**src/rtl/id_ex_hazard_reg_if.sv**
```systemverilog
// ID/EX stage bus: decoded operands and control entering EX, hazard/stall
// feedback to the front end, and perf-debug visibility.
interface id_ex_hazard_reg_if #(
  parameter int XLEN  = 32,
  parameter int CTRLW = 8,
  parameter int CNTW  = 16
);
  logic             ID_valid;
  logic [4:0]       ID_rs1, ID_rs2, ID_rd;
  logic             ID_uses_rs1, ID_uses_rs2;
  logic [XLEN-1:0]  ID_rs1_data, ID_rs2_data, ID_imm;
  logic [CTRLW-1:0] ID_ctrl;
  logic             ID_regwrite, ID_memread;
  logic             flush_i, mem_stall_i;
  logic             stall_o;
  logic             EX_valid;
  logic [4:0]       EX_rs1, EX_rs2, EX_rd;
  logic [XLEN-1:0]  EX_rs1_data, EX_rs2_data, EX_imm;
  logic [CTRLW-1:0] EX_ctrl;
  logic             EX_regwrite, EX_memread;
  logic [1:0]       state_o;
  logic [CNTW-1:0]  bubble_cnt, flush_cnt;

  modport master (
    output ID_valid, ID_rs1, ID_rs2, ID_rd, ID_uses_rs1, ID_uses_rs2,
           ID_rs1_data, ID_rs2_data, ID_imm, ID_ctrl, ID_regwrite, ID_memread,
           flush_i, mem_stall_i,
    input  stall_o, EX_valid, EX_rs1, EX_rs2, EX_rd, EX_rs1_data, EX_rs2_data,
           EX_imm, EX_ctrl, EX_regwrite, EX_memread, state_o, bubble_cnt, flush_cnt
  );

  modport slave (
    input  ID_valid, ID_rs1, ID_rs2, ID_rd, ID_uses_rs1, ID_uses_rs2,
           ID_rs1_data, ID_rs2_data, ID_imm, ID_ctrl, ID_regwrite, ID_memread,
           flush_i, mem_stall_i,
    output stall_o, EX_valid, EX_rs1, EX_rs2, EX_rd, EX_rs1_data, EX_rs2_data,
           EX_imm, EX_ctrl, EX_regwrite, EX_memread, state_o, bubble_cnt, flush_cnt
  );
endinterface

```
**src/rtl/id_ex_hazard_reg.sv**
```systemverilog
// ID/EX pipeline register with load-use detection, bubble insertion, flush
// and saturating perf counters. stall_o is combinational back to PC / IF/ID.
module id_ex_hazard_reg #(
  parameter int XLEN  = 32,
  parameter int CTRLW = 8,
  parameter int CNTW  = 16
) (
  input  logic               clk_i,
  input  logic               rst_i,
  id_ex_hazard_reg_if.slave  bus
);
  typedef struct packed {
    logic             valid;
    logic [4:0]       rs1;
    logic [4:0]       rs2;
    logic [4:0]       rd;
    logic [XLEN-1:0]  rs1_data;
    logic [XLEN-1:0]  rs2_data;
    logic [XLEN-1:0]  imm;
    logic [CTRLW-1:0] ctrl;
    logic             regwrite;
    logic             memread;
  } stage_t;

  typedef enum logic [1:0] {S_RUN, S_BUBBLE, S_FROZEN, S_FLUSHED} state_t;

  stage_t          id_s, ex_q;
  state_t          state_q;
  logic [CNTW-1:0] bcnt_q, fcnt_q;
  logic            hit1, hit2, load_use;

  assign id_s = '{valid:    bus.ID_valid,
                  rs1:      bus.ID_rs1,
                  rs2:      bus.ID_rs2,
                  rd:       bus.ID_rd,
                  rs1_data: bus.ID_rs1_data,
                  rs2_data: bus.ID_rs2_data,
                  imm:      bus.ID_imm,
                  ctrl:     bus.ID_ctrl,
                  regwrite: bus.ID_regwrite,
                  memread:  bus.ID_memread};

  // Only operands the instruction actually reads can create a dependency.
  assign hit1     = bus.ID_uses_rs1 && (bus.ID_rs1 == ex_q.rd);
  assign hit2     = bus.ID_uses_rs2 && (bus.ID_rs2 == ex_q.rd);
  assign load_use = bus.ID_valid && ex_q.valid && ex_q.memread &&
                    (ex_q.rd != 5'd0) && (hit1 || hit2);

  assign bus.stall_o = bus.mem_stall_i | (load_use & ~bus.flush_i);

  always_ff @(posedge clk_i) begin
    if (!rst_i) begin
      ex_q    <= '0;
      state_q <= S_RUN;
      bcnt_q  <= '0;
      fcnt_q  <= '0;
    end else if (bus.mem_stall_i) begin
      state_q <= S_FROZEN;
    end else if (bus.flush_i) begin
      ex_q    <= '0;
      state_q <= S_FLUSHED;
      if (~&fcnt_q) fcnt_q <= fcnt_q + CNTW'(1);
    end else if (load_use) begin
      ex_q    <= '0;
      state_q <= S_BUBBLE;
      if (~&bcnt_q) bcnt_q <= bcnt_q + CNTW'(1);
    end else begin
      // An invalid ID slot is loaded as a fully zeroed bubble.
      ex_q    <= bus.ID_valid ? id_s : '0;
      state_q <= S_RUN;
    end
  end

  assign bus.EX_valid    = ex_q.valid;
  assign bus.EX_rs1      = ex_q.rs1;
  assign bus.EX_rs2      = ex_q.rs2;
  assign bus.EX_rd       = ex_q.rd;
  assign bus.EX_rs1_data = ex_q.rs1_data;
  assign bus.EX_rs2_data = ex_q.rs2_data;
  assign bus.EX_imm      = ex_q.imm;
  assign bus.EX_ctrl     = ex_q.ctrl;
  assign bus.EX_regwrite = ex_q.regwrite;
  assign bus.EX_memread  = ex_q.memread;
  assign bus.state_o     = state_q;
  assign bus.bubble_cnt  = bcnt_q;
  assign bus.flush_cnt   = fcnt_q;
endmodule
```
**src/flat_wrapper.sv**
```systemverilog
// flat-port wrapper written by rule: the top's interface ports become plain ports
module id_ex_hazard_reg_flat 
#(
  parameter int XLEN  = 32,
  parameter int CTRLW = 8,
  parameter int CNTW  = 16
)
  (clk_i, rst_i, bus_ID_valid, bus_ID_rs1, bus_ID_rs2, bus_ID_rd, bus_ID_uses_rs1, bus_ID_uses_rs2, bus_ID_rs1_data, bus_ID_rs2_data, bus_ID_imm, bus_ID_ctrl, bus_ID_regwrite, bus_ID_memread, bus_flush_i, bus_mem_stall_i, bus_stall_o, bus_EX_valid, bus_EX_rs1, bus_EX_rs2, bus_EX_rd, bus_EX_rs1_data, bus_EX_rs2_data, bus_EX_imm, bus_EX_ctrl, bus_EX_regwrite, bus_EX_memread, bus_state_o, bus_bubble_cnt, bus_flush_cnt);
  id_ex_hazard_reg_if #(.XLEN(XLEN), .CTRLW(CTRLW), .CNTW(CNTW)) bus_i ();
  input  logic clk_i;
  input  logic rst_i;
  input wire logic [$bits(bus_i.ID_valid)-1:0] bus_ID_valid;
  input wire logic [$bits(bus_i.ID_rs1)-1:0] bus_ID_rs1;
  input wire logic [$bits(bus_i.ID_rs2)-1:0] bus_ID_rs2;
  input wire logic [$bits(bus_i.ID_rd)-1:0] bus_ID_rd;
  input wire logic [$bits(bus_i.ID_uses_rs1)-1:0] bus_ID_uses_rs1;
  input wire logic [$bits(bus_i.ID_uses_rs2)-1:0] bus_ID_uses_rs2;
  input wire logic [$bits(bus_i.ID_rs1_data)-1:0] bus_ID_rs1_data;
  input wire logic [$bits(bus_i.ID_rs2_data)-1:0] bus_ID_rs2_data;
  input wire logic [$bits(bus_i.ID_imm)-1:0] bus_ID_imm;
  input wire logic [$bits(bus_i.ID_ctrl)-1:0] bus_ID_ctrl;
  input wire logic [$bits(bus_i.ID_regwrite)-1:0] bus_ID_regwrite;
  input wire logic [$bits(bus_i.ID_memread)-1:0] bus_ID_memread;
  input wire logic [$bits(bus_i.flush_i)-1:0] bus_flush_i;
  input wire logic [$bits(bus_i.mem_stall_i)-1:0] bus_mem_stall_i;
  output wire logic [$bits(bus_i.stall_o)-1:0] bus_stall_o;
  output wire logic [$bits(bus_i.EX_valid)-1:0] bus_EX_valid;
  output wire logic [$bits(bus_i.EX_rs1)-1:0] bus_EX_rs1;
  output wire logic [$bits(bus_i.EX_rs2)-1:0] bus_EX_rs2;
  output wire logic [$bits(bus_i.EX_rd)-1:0] bus_EX_rd;
  output wire logic [$bits(bus_i.EX_rs1_data)-1:0] bus_EX_rs1_data;
  output wire logic [$bits(bus_i.EX_rs2_data)-1:0] bus_EX_rs2_data;
  output wire logic [$bits(bus_i.EX_imm)-1:0] bus_EX_imm;
  output wire logic [$bits(bus_i.EX_ctrl)-1:0] bus_EX_ctrl;
  output wire logic [$bits(bus_i.EX_regwrite)-1:0] bus_EX_regwrite;
  output wire logic [$bits(bus_i.EX_memread)-1:0] bus_EX_memread;
  output wire logic [$bits(bus_i.state_o)-1:0] bus_state_o;
  output wire logic [$bits(bus_i.bubble_cnt)-1:0] bus_bubble_cnt;
  output wire logic [$bits(bus_i.flush_cnt)-1:0] bus_flush_cnt;
  assign bus_i.ID_valid = bus_ID_valid;
  assign bus_i.ID_rs1 = bus_ID_rs1;
  assign bus_i.ID_rs2 = bus_ID_rs2;
  assign bus_i.ID_rd = bus_ID_rd;
  assign bus_i.ID_uses_rs1 = bus_ID_uses_rs1;
  assign bus_i.ID_uses_rs2 = bus_ID_uses_rs2;
  assign bus_i.ID_rs1_data = bus_ID_rs1_data;
  assign bus_i.ID_rs2_data = bus_ID_rs2_data;
  assign bus_i.ID_imm = bus_ID_imm;
  assign bus_i.ID_ctrl = bus_ID_ctrl;
  assign bus_i.ID_regwrite = bus_ID_regwrite;
  assign bus_i.ID_memread = bus_ID_memread;
  assign bus_i.flush_i = bus_flush_i;
  assign bus_i.mem_stall_i = bus_mem_stall_i;
  assign bus_stall_o = bus_i.stall_o;
  assign bus_EX_valid = bus_i.EX_valid;
  assign bus_EX_rs1 = bus_i.EX_rs1;
  assign bus_EX_rs2 = bus_i.EX_rs2;
  assign bus_EX_rd = bus_i.EX_rd;
  assign bus_EX_rs1_data = bus_i.EX_rs1_data;
  assign bus_EX_rs2_data = bus_i.EX_rs2_data;
  assign bus_EX_imm = bus_i.EX_imm;
  assign bus_EX_ctrl = bus_i.EX_ctrl;
  assign bus_EX_regwrite = bus_i.EX_regwrite;
  assign bus_EX_memread = bus_i.EX_memread;
  assign bus_state_o = bus_i.state_o;
  assign bus_bubble_cnt = bus_i.bubble_cnt;
  assign bus_flush_cnt = bus_i.flush_cnt;
  id_ex_hazard_reg #(.XLEN(XLEN), .CTRLW(CTRLW), .CNTW(CNTW)) u_core (.clk_i(clk_i), .rst_i(rst_i), .bus(bus_i));
endmodule
```
**config.mk**
```make
export PLATFORM = asap7
export DESIGN_NAME = id_ex_hazard_reg_flat
export DESIGN_NICKNAME = d
export VERILOG_FILES = /design/src/rtl/id_ex_hazard_reg_if.sv /design/src/rtl/id_ex_hazard_reg.sv /design/src/flat_wrapper.sv
export SDC_FILE = /design/constraint.sdc
export NUM_CORES = 1
export LEC_CHECK = 0
export ABC_AREA = 1
export BUFFER_PORTS_ARGS = -buffer_cell BUFx4_ASAP7_75t_R
export CORE_ASPECT_RATIO = 0.8
export CORE_MARGIN = 1.5
export CORE_UTILIZATION = 48
export CORNER = TC
export DETAILED_ROUTE_END_ITERATION = 8
export PLACE_DENSITY = 0.89
export SLEW_MARGIN = 20
export SYNTH_ARGS = -nofsm -noshare
export SYNTH_HDL_FRONTEND = slang
export SYNTH_SLANG_ARGS = --single-unit
```
**constraint.sdc**
```tcl
# times in ps, capacitances in fF
create_clock -name clk_i -period 270 [get_ports clk_i]
set_input_delay 27 -clock clk_i [delete_from_list [all_inputs] [get_ports clk_i]]
set_output_delay 27 -clock clk_i [all_outputs]
set_load 0.5 [all_outputs]
```
## Yosys cells after proc, flatten, opt, wreduce, memory -nomap -nowiden

Cells that the tools add are included.
Widths: inputs -> output; s select.

- Word-level logic and storage cells: 44
- Bits of input ports: 128
- Register bits after elaboration: 156
- Output and inout bits: 157

- Bitwise operators: 7
- Multiplexer cells: 6
- Reductions and logical operators: 13
- Eq/ne operators: 2
- Add/sub/neg operators: 2

Operator list:

| operator | number |
|---|---|
| $mux 122 | 3 |
| $add 16x1->16 const B | 2 |
| $reduce_and 16->1 | 2 |
| $eq 5x5->1 | 2 |
| $logic_and 1x1->1 | 6 |
| $not 1->1 | 5 |
| $reduce_bool 5->1 | 1 |
| $mux 2 | 2 |
| $reduce_and 4->1 | 1 |
| $reduce_and 3->1 | 1 |
| $reduce_or 2->1 | 1 |
| $and 1x1->1 | 1 |
| $logic_or 1x1->1 | 1 |
| $mux 1 | 1 |
| $or 1x1->1 | 1 |

## Logic depth before layout (Yosys ltp)

Gate-level depths: netlist of the first run.

- Depth in word-level cells: 7
- Mapped depth: 10
- Mapped depth without buffers: 10

## Worst setup path before layout of the first run

Ideal clock, no wire load.

- Path kind: reg-to-reg
- From: register u_core.fcnt_q[3], in the netlist u_core.bus.flush_cnt[3]
- To: register u_core.fcnt_q[10], in the netlist u_core.bus.flush_cnt[10]
- Period minus slack after synthesis: 292.4 ps
- Slack: -22.4 ps
- Library setup time: 21.4 ps
- Arrival time: 270.9 ps
- Stages on the path, launching flop included: 10
- Path buffers: 1
- Required time: 248.6 ps
- Cell sequence: DFFHQNx1 -> NOR2x1 -> NAND2x1 -> NOR3x2 -> NAND3x1 -> NOR2x1 -> AOI21x1 -> BUFx6f -> NAND2x1 -> AOI21x1

- Word-level cells in the longest chain between the ends: 3

RTL lines:

| item | line | text |
|---|---|---|
| start: declaration | id_ex_hazard_reg.sv:29 | `logic [CNTW-1:0] bcnt_q, fcnt_q;` |
| start signal: assignment | id_ex_hazard_reg.sv:62 | `if (~&fcnt_q) fcnt_q <= fcnt_q + CNTW'(1);` |
| branches (longest 3 deep; another with $add 16x1->16) | -- |  |

Parallel ways; which one is timed is not known.
A chain may end at the register's enable or synchronous reset.

## Worst setup path after layout of the first run

- From: register u_core.ex_q (netlist bit u_core.bus.EX_rd[2])
- To: output bus_stall_o

- Word-level cells in the longest chain between the ends: 6

RTL lines:

| item | line | text |
|---|---|---|
| start: declaration | id_ex_hazard_reg.sv:27 | `stage_t id_s, ex_q;` |
| start signal: assignment | id_ex_hazard_reg.sv:69 | `ex_q <= bus.ID_valid ? id_s : '0;` |
| $eq 5x5->1 (on tied branches) | id_ex_hazard_reg.sv:44, id_ex_hazard_reg.sv:45 |  |
| $logic_and 1x1->1 (on tied branches) | id_ex_hazard_reg.sv:44, id_ex_hazard_reg.sv:45 |  |
| $logic_or 1x1->1 | id_ex_hazard_reg.sv:47 | `(ex_q.rd != 5'd0) && (hit1 \|\| hit2);` |
| $logic_and 1x1->1 (*) | id_ex_hazard_reg.sv:47 |  |
| $and 1x1->1 (*) | id_ex_hazard_reg.sv:49 | `assign bus.stall_o = bus.mem_stall_i \| (load_use & ~bus.flush_i);` |
| $or 1x1->1 (*) | id_ex_hazard_reg.sv:49 |  |
| end: declaration | flat_wrapper.sv:26 | `output wire logic [$bits(bus_i.stall_o)-1:0] bus_stall_o;` |

Mark *: on every way between the ends. The rest lies on a longest branch, timed or not.

==> results of run 1 <==
==> worst paths after layout <==
kind                           endpoint                startpoint  slack [ps]  depth (start not counted)
max reg2reg       u_core.bus.EX_ctrl[4]       u_core.bus.EX_rd[0]         -58                         13
min          u_core.bus.EX_rs1_data[10]       bus_ID_rs1_data[10]           7                          5
min reg2reg    u_core.bus.flush_cnt[14]  u_core.bus.flush_cnt[14]          71                          3
max                         bus_stall_o       u_core.bus.EX_rd[2]         -83                          9
==> metal layers <==
layer	up-vias	routed length, microns
M6	0	0
M3	653	1596
M4	174	368
M1	4027	-
M2	5205	1154
M7	-	0
M5	0	163
==> registers in the layout, summed over array words and instances, names as in the netlist <==
signal                  cells
u_core.bus.flush_cnt       16
u_core.bus.EX_ctrl          8
u_core.bus.EX_regwrite      1
u_core.bus.EX_rd            5
u_core.bus.EX_imm          32
u_core.bus.EX_rs1_data     32
u_core.bus.EX_valid         1
u_core.bus.EX_rs2           5
u_core.bus.EX_rs1           5
u_core.bus.EX_memread       1
u_core.bus.bubble_cnt      16
u_core.bus.EX_rs2_data     32
u_core.bus.state_o          2
==> placed cells by master, fill, tap and decap left out, types with 2 or more instances in the layout <==
cell type and n:
OR3x1 2, AND2x2 10, NOR2x1 163, AOI21x1 30, INVx3 2, BUFx24 2, BUFx6f 21, INVx1 288
AO21x1 5, NOR3x2 2, OA21x2 123, BUFx3 47, XOR2x2 22, AND3x1 4, INVx2 4, BUFx12f 21
NAND3x2 2, BUFx10 16, NOR2x2 120, BUFx4 284, INVx8 2, DFFHQNx1 156, CKINVDCx5p33 6, INVx5 2
NAND2x2 15, NAND2x1 29, OAI21x1 31, NOR3x1 2, NAND3x1 3, BUFx2 123, XNOR2x2 10
==> final cells by class <==
cell class | instances | area share [%]
clock inverter | 12 | 1.392
clock buffer | 20 | 2.364
inverter | 293 | 7.006
tap | 104 | 1.645
multi-input combinational | 576 | 35.51
timing repair buffer | 495 | 27.41
sequential | 156 | 24.67
==> stage by stage <==
| step | area, sq um | setup TNS (ps) |
|---|---|---|
| 6_report | 184.4 | -5930 |
| 5_1_grt | 184.4 | -7533 |
| 4_1_cts | 182.4 | -4546 |
| 3_5_place_dp | 159.4 | -4235 |
| 3_3_place_gp | 159.4 | -3852 |
| 2_1_floorplan | 126.9 | -2051 |
==> logic make-up after synthesis <==
kind of cell           count (synthesis)  synth area share (%)
buffers and inverters                341                 14.89
AO/OA/AOI/OAI                        191                 16.80
flip-flops                           156                 37.47
AND/OR/NAND/NOR                      353                 26.60
XOR/XNOR                              32                 4.228
==> worst register-to-register path, stage delays in order (launching register included) <==
cell and delay [ps]:
DFFHQNx1 60, BUFx3 25, XNOR2x2 28, NOR2x1 12
NAND3x1 19, BUFx3 23, INVx2 7, OAI21x1 19
NAND2x2 16, BUFx6f 28, BUFx6f 25, BUFx12f 20
NOR2x2 11, OA21x2 21
==> power breakdown <==
group	internal (mW)	total, mW	switching [mW]
Clock	0.369	0.683	0.315
Sequential	0.703	0.714	0.0111
Combinational	0.150	0.277	0.127
==> repair_timing <==
item | 4_1_cts | 5_1_grt
hold buffers | 122 | 1
endpoints found under the setup margin | 138 | 147
setup buffers | 14 | 11
gates cloned | 9 | 2
pin swaps | 13 | 23
gates resized for setup | 95 | 37
hold endpoints to repair | 124 | 1
==> metrics.csv, run 1 <==
metric,value,unit
result of the run,finished with violations,
violated checks,setup timing,
clock-pin transition on the worst setup and hold timing paths,19,ps
Slew @ Worst Pin,135.9,ps
Root Driver,BUFx4,
number of nets with antenna violations after detailed routing,0,
capturing element type of the critical path,output pin,
effective utilization at floorplan,48.67,%
# clock sinks,156,
combined buffer and inverter count along the critical path,3,
stage delay of the slowest cell on the critical path,67,ps
pre-CTS worst setup slack,-45.72,ps
worst voltage drop across the vdd grid,4.685,mV
number of endpoints with negative hold slack in the final report,0,
cell types with the highest counts after synthesis,"INVx1, NOR2x1, DFFHQNx1",
crit path kind,reg2out,
RSZ-0062 raised after global routing,true,
most frequently used flop master after synthesis,DFFHQNx1,
kind of start point of the critical path,register,
most frequent cell after synthesis,INVx1,
"delay-heaviest family, CP",flip-flops,
"Cell Chain, Critical Path",XNOR2x2 -> NOR2x1 -> BUFx3 -> NAND3x1 -> AOI21x1 -> NAND2x2 -> BUFx3 -> NAND2x2 -> BUFx6f,
Final setup violation count,138,
Final Non-Filler Cells,1656,
tightest hold margin,6.531,ps
maxcap violations,0,
Max Slew Vio Count,0,
final worst path period share,130.9,%
Max Clock Skew,5.787,ps
grt ovf,0,
area added between synthesis and finish,51.89,%
leading post-synthesis cells by cell area,"DFFHQNx1, NOR2x1, INVx1, OA21x2, OAI21x1",
worst setup slack after layout,-83.37,ps
fraction of M2 tracks used by global routing,23.16,%
filler instances,921,
number of buffers added by the clock tree synthesis step,17,
num ports,285,
clock latency on the worst-skew pair,84,ps
gr usage total,10.96,%
Placed Cells,1473,
Port Buf Inserts,284,
GR Util M3,22.23,%
clock period minus worst slack,353.4,ps
Crit path arrival time,326,ps
largest net degree at the start of global routing,55,
Cell variety after synth,26,
Clock H-tree levels,4,
final estimated routing congestion in global placement,0.5760,
Die H,17.22,microns
synthesized instance count,1073,
cell with the largest stage delay on the worst path,DFFHQNx1,
M4 usage in global routing,4.484,%
class of the worst hold path,in2reg,
post-synth top area share,37.47,%
count of state elements after synthesis,156,
leakage power figure,201.8,nW
area occupied by multi-input gates,65.48,sq um
"area leader, netlist",DFFHQNx1,
mean area per synthesized cell,0.1131,sq um
Achievable Freq,2.830,GHz
worst slew margin relative to its limit,57.54,%
final core occ,73.92,%
total length of routed wires,3283,microns
power density over the cells,9078,nW/um^2
final HPWL from detailed placement,2261,microns
DR iter-0 viols,115,
synthesized netlist net count,1201,
Avg Vias per Cell,6.074,
total power,1.674,mW
area of the die,357.9,sq um
Inserted Diodes,0,
post-DR wirelength/cell,1.982,microns
core area,249.4,sq um
wire length of the first global-routing pass,5091,microns
number of global-route vias before repair,9975,
share of flip-flops with an asynchronous set or reset,0,%
total number of yosys warnings,1,
required arrival time at the worst endpoint,243,ps
total area of sequential cells,45.49,sq um
total number of vias,10059,
Max Fanout on Critical Path,4,
std cell rows,52,
clock tree from TritonCTS,built,
DR DRC count,0,
Die X,20.78,microns
proportion of synthesized chip area in sequential cells,37.47,%
area of the mapped netlist,121.4,sq um
layout cell share with drive strength beyond 1,53.93,%
buffer levels on the longest clock path,2,
Top Usage Layer GRT,M2,
number of detailed-route iterations in the first pass,4,
net total in the final layout,1667,
(Power assumes the default switching activity.)
==> run 2, diff against run 1 <==
- CTS_CLUSTER_DIAMETER: not set -> 8
- PLACE_DENSITY: 0.89 -> 0.78
==> metrics.csv, run 2 (synthesis gave the netlist of run 1 again) <==
metric,value,unit
Max Clock Skew,6.124,ps
Achievable Freq,2.948,GHz
final core occ,74.99,%
number of detailed-route iterations in the first pass,4,
area occupied by multi-input gates,66.30,sq um
power density over the cells,9559,nW/um^2
capturing element type of the critical path,output pin,
wire length of the first global-routing pass,4976,microns
final HPWL from detailed placement,2179,microns
startpoint of the worst-slack reg-to-reg timing path,u_core.bus.EX_rd[3],
stage delay of the slowest cell on the critical path,67,ps
crit path kind,reg2out,
worst slew margin relative to its limit,46.80,%
# clock sinks,156,
routed length on M2,1189,microns
clock latency on the worst-skew pair,86,ps
Final setup violation count,138,
"commonest non-fill, non-tap cells in the layout","INVx1, BUFx4, NOR2x1, DFFHQNx1, BUFx2",
internal reg-to-reg setup slack,-53,ps
"Cell Chain, Critical Path",XNOR2x2 -> NOR2x1 -> BUFx3 -> NAND3x1 -> AOI21x1 -> NAND2x2 -> NAND2x1 -> BUFx4f,
number of global-route vias before repair,9794,
core area,249.4,sq um
buffer levels on the longest clock path,2,
result of the run,finished with violations,
startpoint of the worst hold path,rst_i,
Slew @ Worst Pin,170.2,ps
post-DR wirelength/cell,1.932,microns
final worst path period share,125.6,%
filler instances,1071,
net total in the final layout,1679,
area of the die,357.9,sq um
worst voltage drop across the vdd grid,5.048,mV
Clock H-tree levels,4,
largest net degree at the start of global routing,129,
RSZ-0062 raised after global routing,true,
Port Buf Inserts,284,
grt ovf,0,
required arrival time at the worst endpoint,243,ps
destination of the worst register-to-register timing path,u_core.bus.EX_imm[30],
worst setup path startpoint,u_core.bus.EX_rd[3],
number of cells traversed by the worst hold path,3,
Max Slew Vio Count,0,
num ports,285,
total number of vias,10096,
clock-pin transition on the worst setup and hold timing paths,17,ps
count of cells along the worst register-to-register path,12,
std cell rows,52,
effective utilization at floorplan,48.67,%
total power,1.788,mW
Max Fanout on Critical Path,4,
area added between synthesis and finish,54.08,%
Die H,17.22,microns
gr usage total,10.79,%
end of the worst hold path,u_core.bus.EX_imm[30],
cell with the largest stage delay on the worst path,DFFHQNx1,
number of endpoints with negative hold slack in the final report,0,
violated checks,setup timing,
maxcap violations,0,
Die X,20.78,microns
total length of routed wires,3221,microns
pre-CTS worst setup slack,-37.93,ps
class of the worst hold path,in2reg,
layout cell share with drive strength beyond 1,55.15,%
DR iter-0 viols,111,
Final Non-Filler Cells,1667,
WL M3,1480,microns
most common library cell in the layout ignoring fill and taps,INVx1,
DR DRC count,0,
Root Driver,BUFx4,
leakage power figure,209.3,nW
worst setup slack after layout,-69.25,ps
final estimated routing congestion in global placement,0.5561,
Avg Vias per Cell,6.056,
number of nets with antenna violations after detailed routing,0,
total area of sequential cells,45.50,sq um
clock tree from TritonCTS,built,
wire length on M4,403,microns
Crit path arrival time,312,ps
Inserted Diodes,0,
clock period minus worst slack,339.2,ps
kind of start point of the critical path,register,
number of buffers added by the clock tree synthesis step,17,
Placed Cells,1480,
[run 2: power by group]
group          internal, mW  switching, mW
Sequential            0.704         0.0112
Combinational         0.155          0.127
Clock                 0.500          0.291
[run 2: routing by layer]
metal  GRT usage, %  vias up  part of all wire [%]
M3            20.76      624                    46
M5            3.490        0                   4.6
M2            23.67     5237                    37
M7                0        -                     0
M6                0        0                     0
M1                -     4050                     -
M4            4.927      185                    13
[run 2: area by class of cell]
cell class / instances / area share, %
Tap cell: 104 / 1.621
Sequential cell: 156 / 24.33
Clock inverter: 6 / 0.3274
Clock buffer: 25 / 3.282
Multi-Input combinational cell: 576 / 35.44
Timing Repair Buffer: 507 / 28.10
Inverter: 293 / 6.898
[run 2: worst max-delay path, delay by kind of cell, from the launching register on]
| family | cells | cell delay [ps] |
|---|---|---|
| AOI/OAI and AO/OA | 1 | 22 |
| xor gates and xnor gates | 1 | 43 |
| buffers and inverters | 2 | 39 |
| DFF | 1 | 67 |
| and+or+nand+nor | 4 | 55 |
[run 2: worst max-delay path by stage]
| stage | endpoint | cells past startpoint |
|---|---|---|
| 5_1_grt | bus_stall_o | 8 |
| 3_5_place_dp | u_core.bus.EX_rs2_data[22] | 9 |
| 3_3_place_gp | u_core.bus.EX_rs2_data[29] | 9 |
| 6_report | bus_stall_o | 8 |
| 4_1_cts | bus_stall_o | 8 |
| 2_1_floorplan | u_core.bus.bubble_cnt[10] | 9 |
[run 2: per-stage QoR]
step | instance area, sq um | hold WS (ps) | TNS, ps
after CTS | 184.8 | 3.473 | -5379
final | 187.0 | 4.822 | -5282
after global placement | 160.3 | 72.52 | -3847
after detailed placement | 160.3 | 72.92 | -4098
after global routing | 187.0 | 1.957 | -6612
after floorplan | 126.9 | 36.15 | -2051
[run 2: timing repair]
item,in CTS,in global routing
setup buffers,19,15
gates resized for setup,94,53
hold buffers,124,0
endpoints found under the setup margin,138,152
pin swaps,13,21
gates cloned,12,0
hold endpoints to repair,126,0
==> run 3, diff against run 2 <==
- CORE_ASPECT_RATIO: 0.8 -> 0.9
==> metrics.csv, run 3 (synthesis gave the netlist of run 1 again) <==
metric,value,unit
grt ovf,0,
# clock sinks,156,
total length of routed wires,3178,microns
stage delay of the slowest cell on the critical path,67,ps
final core occ,74.29,%
worst voltage drop across the vdd grid,5.118,mV
power density over the cells,8935,nW/um^2
Die X,19.76,microns
maxcap violations,0,
crit path kind,reg2out,
Avg Vias per Cell,5.914,
num ports,285,
total number of vias,9852,
class of the worst hold path,in2reg,
DR DRC count,0,
clock period minus worst slack,339.7,ps
number of nets with antenna violations after detailed routing,0,
Die H,18.09,microns
share of total power in combinational logic,16.5,%
Max Clock Skew,9.290,ps
largest net degree at the start of global routing,93,
area of the die,357.5,sq um
number of buffers added by the clock tree synthesis step,17,
DR iter-0 viols,156,
Clock H-tree levels,4,
"delay-heaviest family, CP",flip-flops,
worst setup slack after layout,-69.67,ps
gr usage total,10.84,%
effective utilization at floorplan,48.83,%
final HPWL from detailed placement,2132,microns
final worst path period share,125.8,%
clock latency on the worst-skew pair,88,ps
violated checks,setup timing,
Internal Pwr Total,1.199,mW
Achievable Freq,2.944,GHz
number of detailed-route iterations in the first pass,4,
leakage power figure,201.7,nW
Worst path most repeated cell,NAND2x2,
clock-pin transition on the worst setup and hold timing paths,19,ps
area added between synthesis and finish,52.13,%
"commonest non-fill, non-tap cells in the layout","INVx1, BUFx4, NOR2x1, DFFHQNx1, BUFx2",
clock tree from TritonCTS,built,
wire length of the first global-routing pass,4948,microns
RSZ-0062 raised after global routing,true,
layout cell share with drive strength beyond 1,54.69,%
cell with the largest stage delay on the worst path,DFFHQNx1,
net total in the final layout,1671,
std cell rows,55,
kind of start point of the critical path,register,
Final setup violation count,138,
Max Fanout on Critical Path,4,
Slew @ Worst Pin,231.3,ps
final estimated routing congestion in global placement,0.5515,
number of global-route vias before repair,9781,
post-layout instance area,184.7,sq um
combined buffer and inverter count along the critical path,2,
required arrival time at the worst endpoint,243,ps
placement-stage cell area,159.8,sq um
most common library cell in the layout ignoring fill and taps,INVx1,
clock group share of total power,40.2,%
Port Buf Inserts,284,
pre-CTS worst setup slack,-34.53,ps
part of the total power dissipated in sequential elements,43.2,%
"Cell Chain, Critical Path",XNOR2x2 -> NOR2x1 -> NAND3x1 -> BUFx3 -> AOI21x1 -> NAND2x2 -> NAND2x2 -> BUFx6f,
result of the run,finished with violations,
core area,248.6,sq um
switching pwr,0.4505,mW
Max Slew Vio Count,0,
buffer levels on the longest clock path,2,
capturing element type of the critical path,output pin,
Inserted Diodes,0,
post-DR wirelength/cell,1.908,microns
Crit path arrival time,313,ps
worst slew margin relative to its limit,27.71,%
Root Driver,BUFx4,
switching portion of total power,27.30,%
number of endpoints with negative hold slack in the final report,0,
run 3: changes by cell type in the layout (fill, tap and decap cells not counted), sizes merged:
cell     before  now
INV         299  300
CKINVDC       0    5
BUF         532  517
NAND2        44   46
run 3: layout make-up:
| type | instances | area [sq um] |
|---|---|---|
| Clock buffer | 20 | 4.126 |
| Fill cell | 1120 | 63.92 |
| Timing Repair Buffer | 497 | 50.11 |
| Clock inverter | 12 | 2.420 |
| Inverter | 293 | 12.90 |
| Tap cell | 110 | 3.208 |
| Multi-Input combinational cell | 578 | 66.41 |
| Sequential cell | 156 | 45.49 |
run 3: power groups by stage:
stage	Combinational (mW)	Sequential (mW)	Clock, mW
after floorplan	0.127	0.737	0
after global placement	0.213	0.738	0
after detailed placement	0.214	0.738	0
after CTS	0.273	0.714	0.670
after global routing	0.284	0.713	0.690
final	0.273	0.713	0.664
run 3: metrics by stage:
stage | hold slack, ps | power [mW] | setup TNS [ps] | std cells
5_1_grt | 2.553 | 1.687 | -7810 | 1666
3_3_place_gp | 69.76 | 0.9513 | -3017 | 1476
6_report | 6.133 | 1.650 | -6211 | 1666
2_1_floorplan | 36.15 | 0.8645 | -2051 | 1073
4_1_cts | 0.4991 | 1.656 | -6716 | 1665
3_5_place_dp | 70.32 | 0.9522 | -3499 | 1476
run 3: final timing paths:
path | from | endpoint | slack (ps) | cells past startpoint
worst max-delay path | u_core.bus.EX_rd[0] | bus_stall_o | -70 | 8
worst min-delay path | bus_ID_rs1_data[3] | u_core.bus.EX_rs1_data[3] | 6 | 5
worst max register to register | u_core.bus.EX_rd[0] | u_core.bus.EX_rs2_data[10] | -65 | 12
worst min register to register | u_core.bus.flush_cnt[14] | u_core.bus.flush_cnt[14] | 70 | 3
run 3: routing by layer:
metal / wire length, microns / vias up / global-route usage (%)
M1: - / 4037 / -
M2: 1152 / 5056 / 23.75
M3: 1497 / 595 / 21.73
M4: 359 / 164 / 4.190
M5: 168 / 0 / 3.276
M6: 0 / 0 / 0
M7: 0 / - / 0
run 3: timing repair:
item                                    CTS  global route
endpoints found under the setup margin  138           148
hold buffers                            123             1
pin swaps                                26            17
setup buffers                            20             8
endpoints found under the hold margin   124             1
resized for setup                        93            25
gates cloned                             14             2
run 3: worst min-delay path: stages:
cell and delay [ps]:
BUFx2 15, BUFx4 24, INVx1 10, NOR2x2 8
OA21x2 22
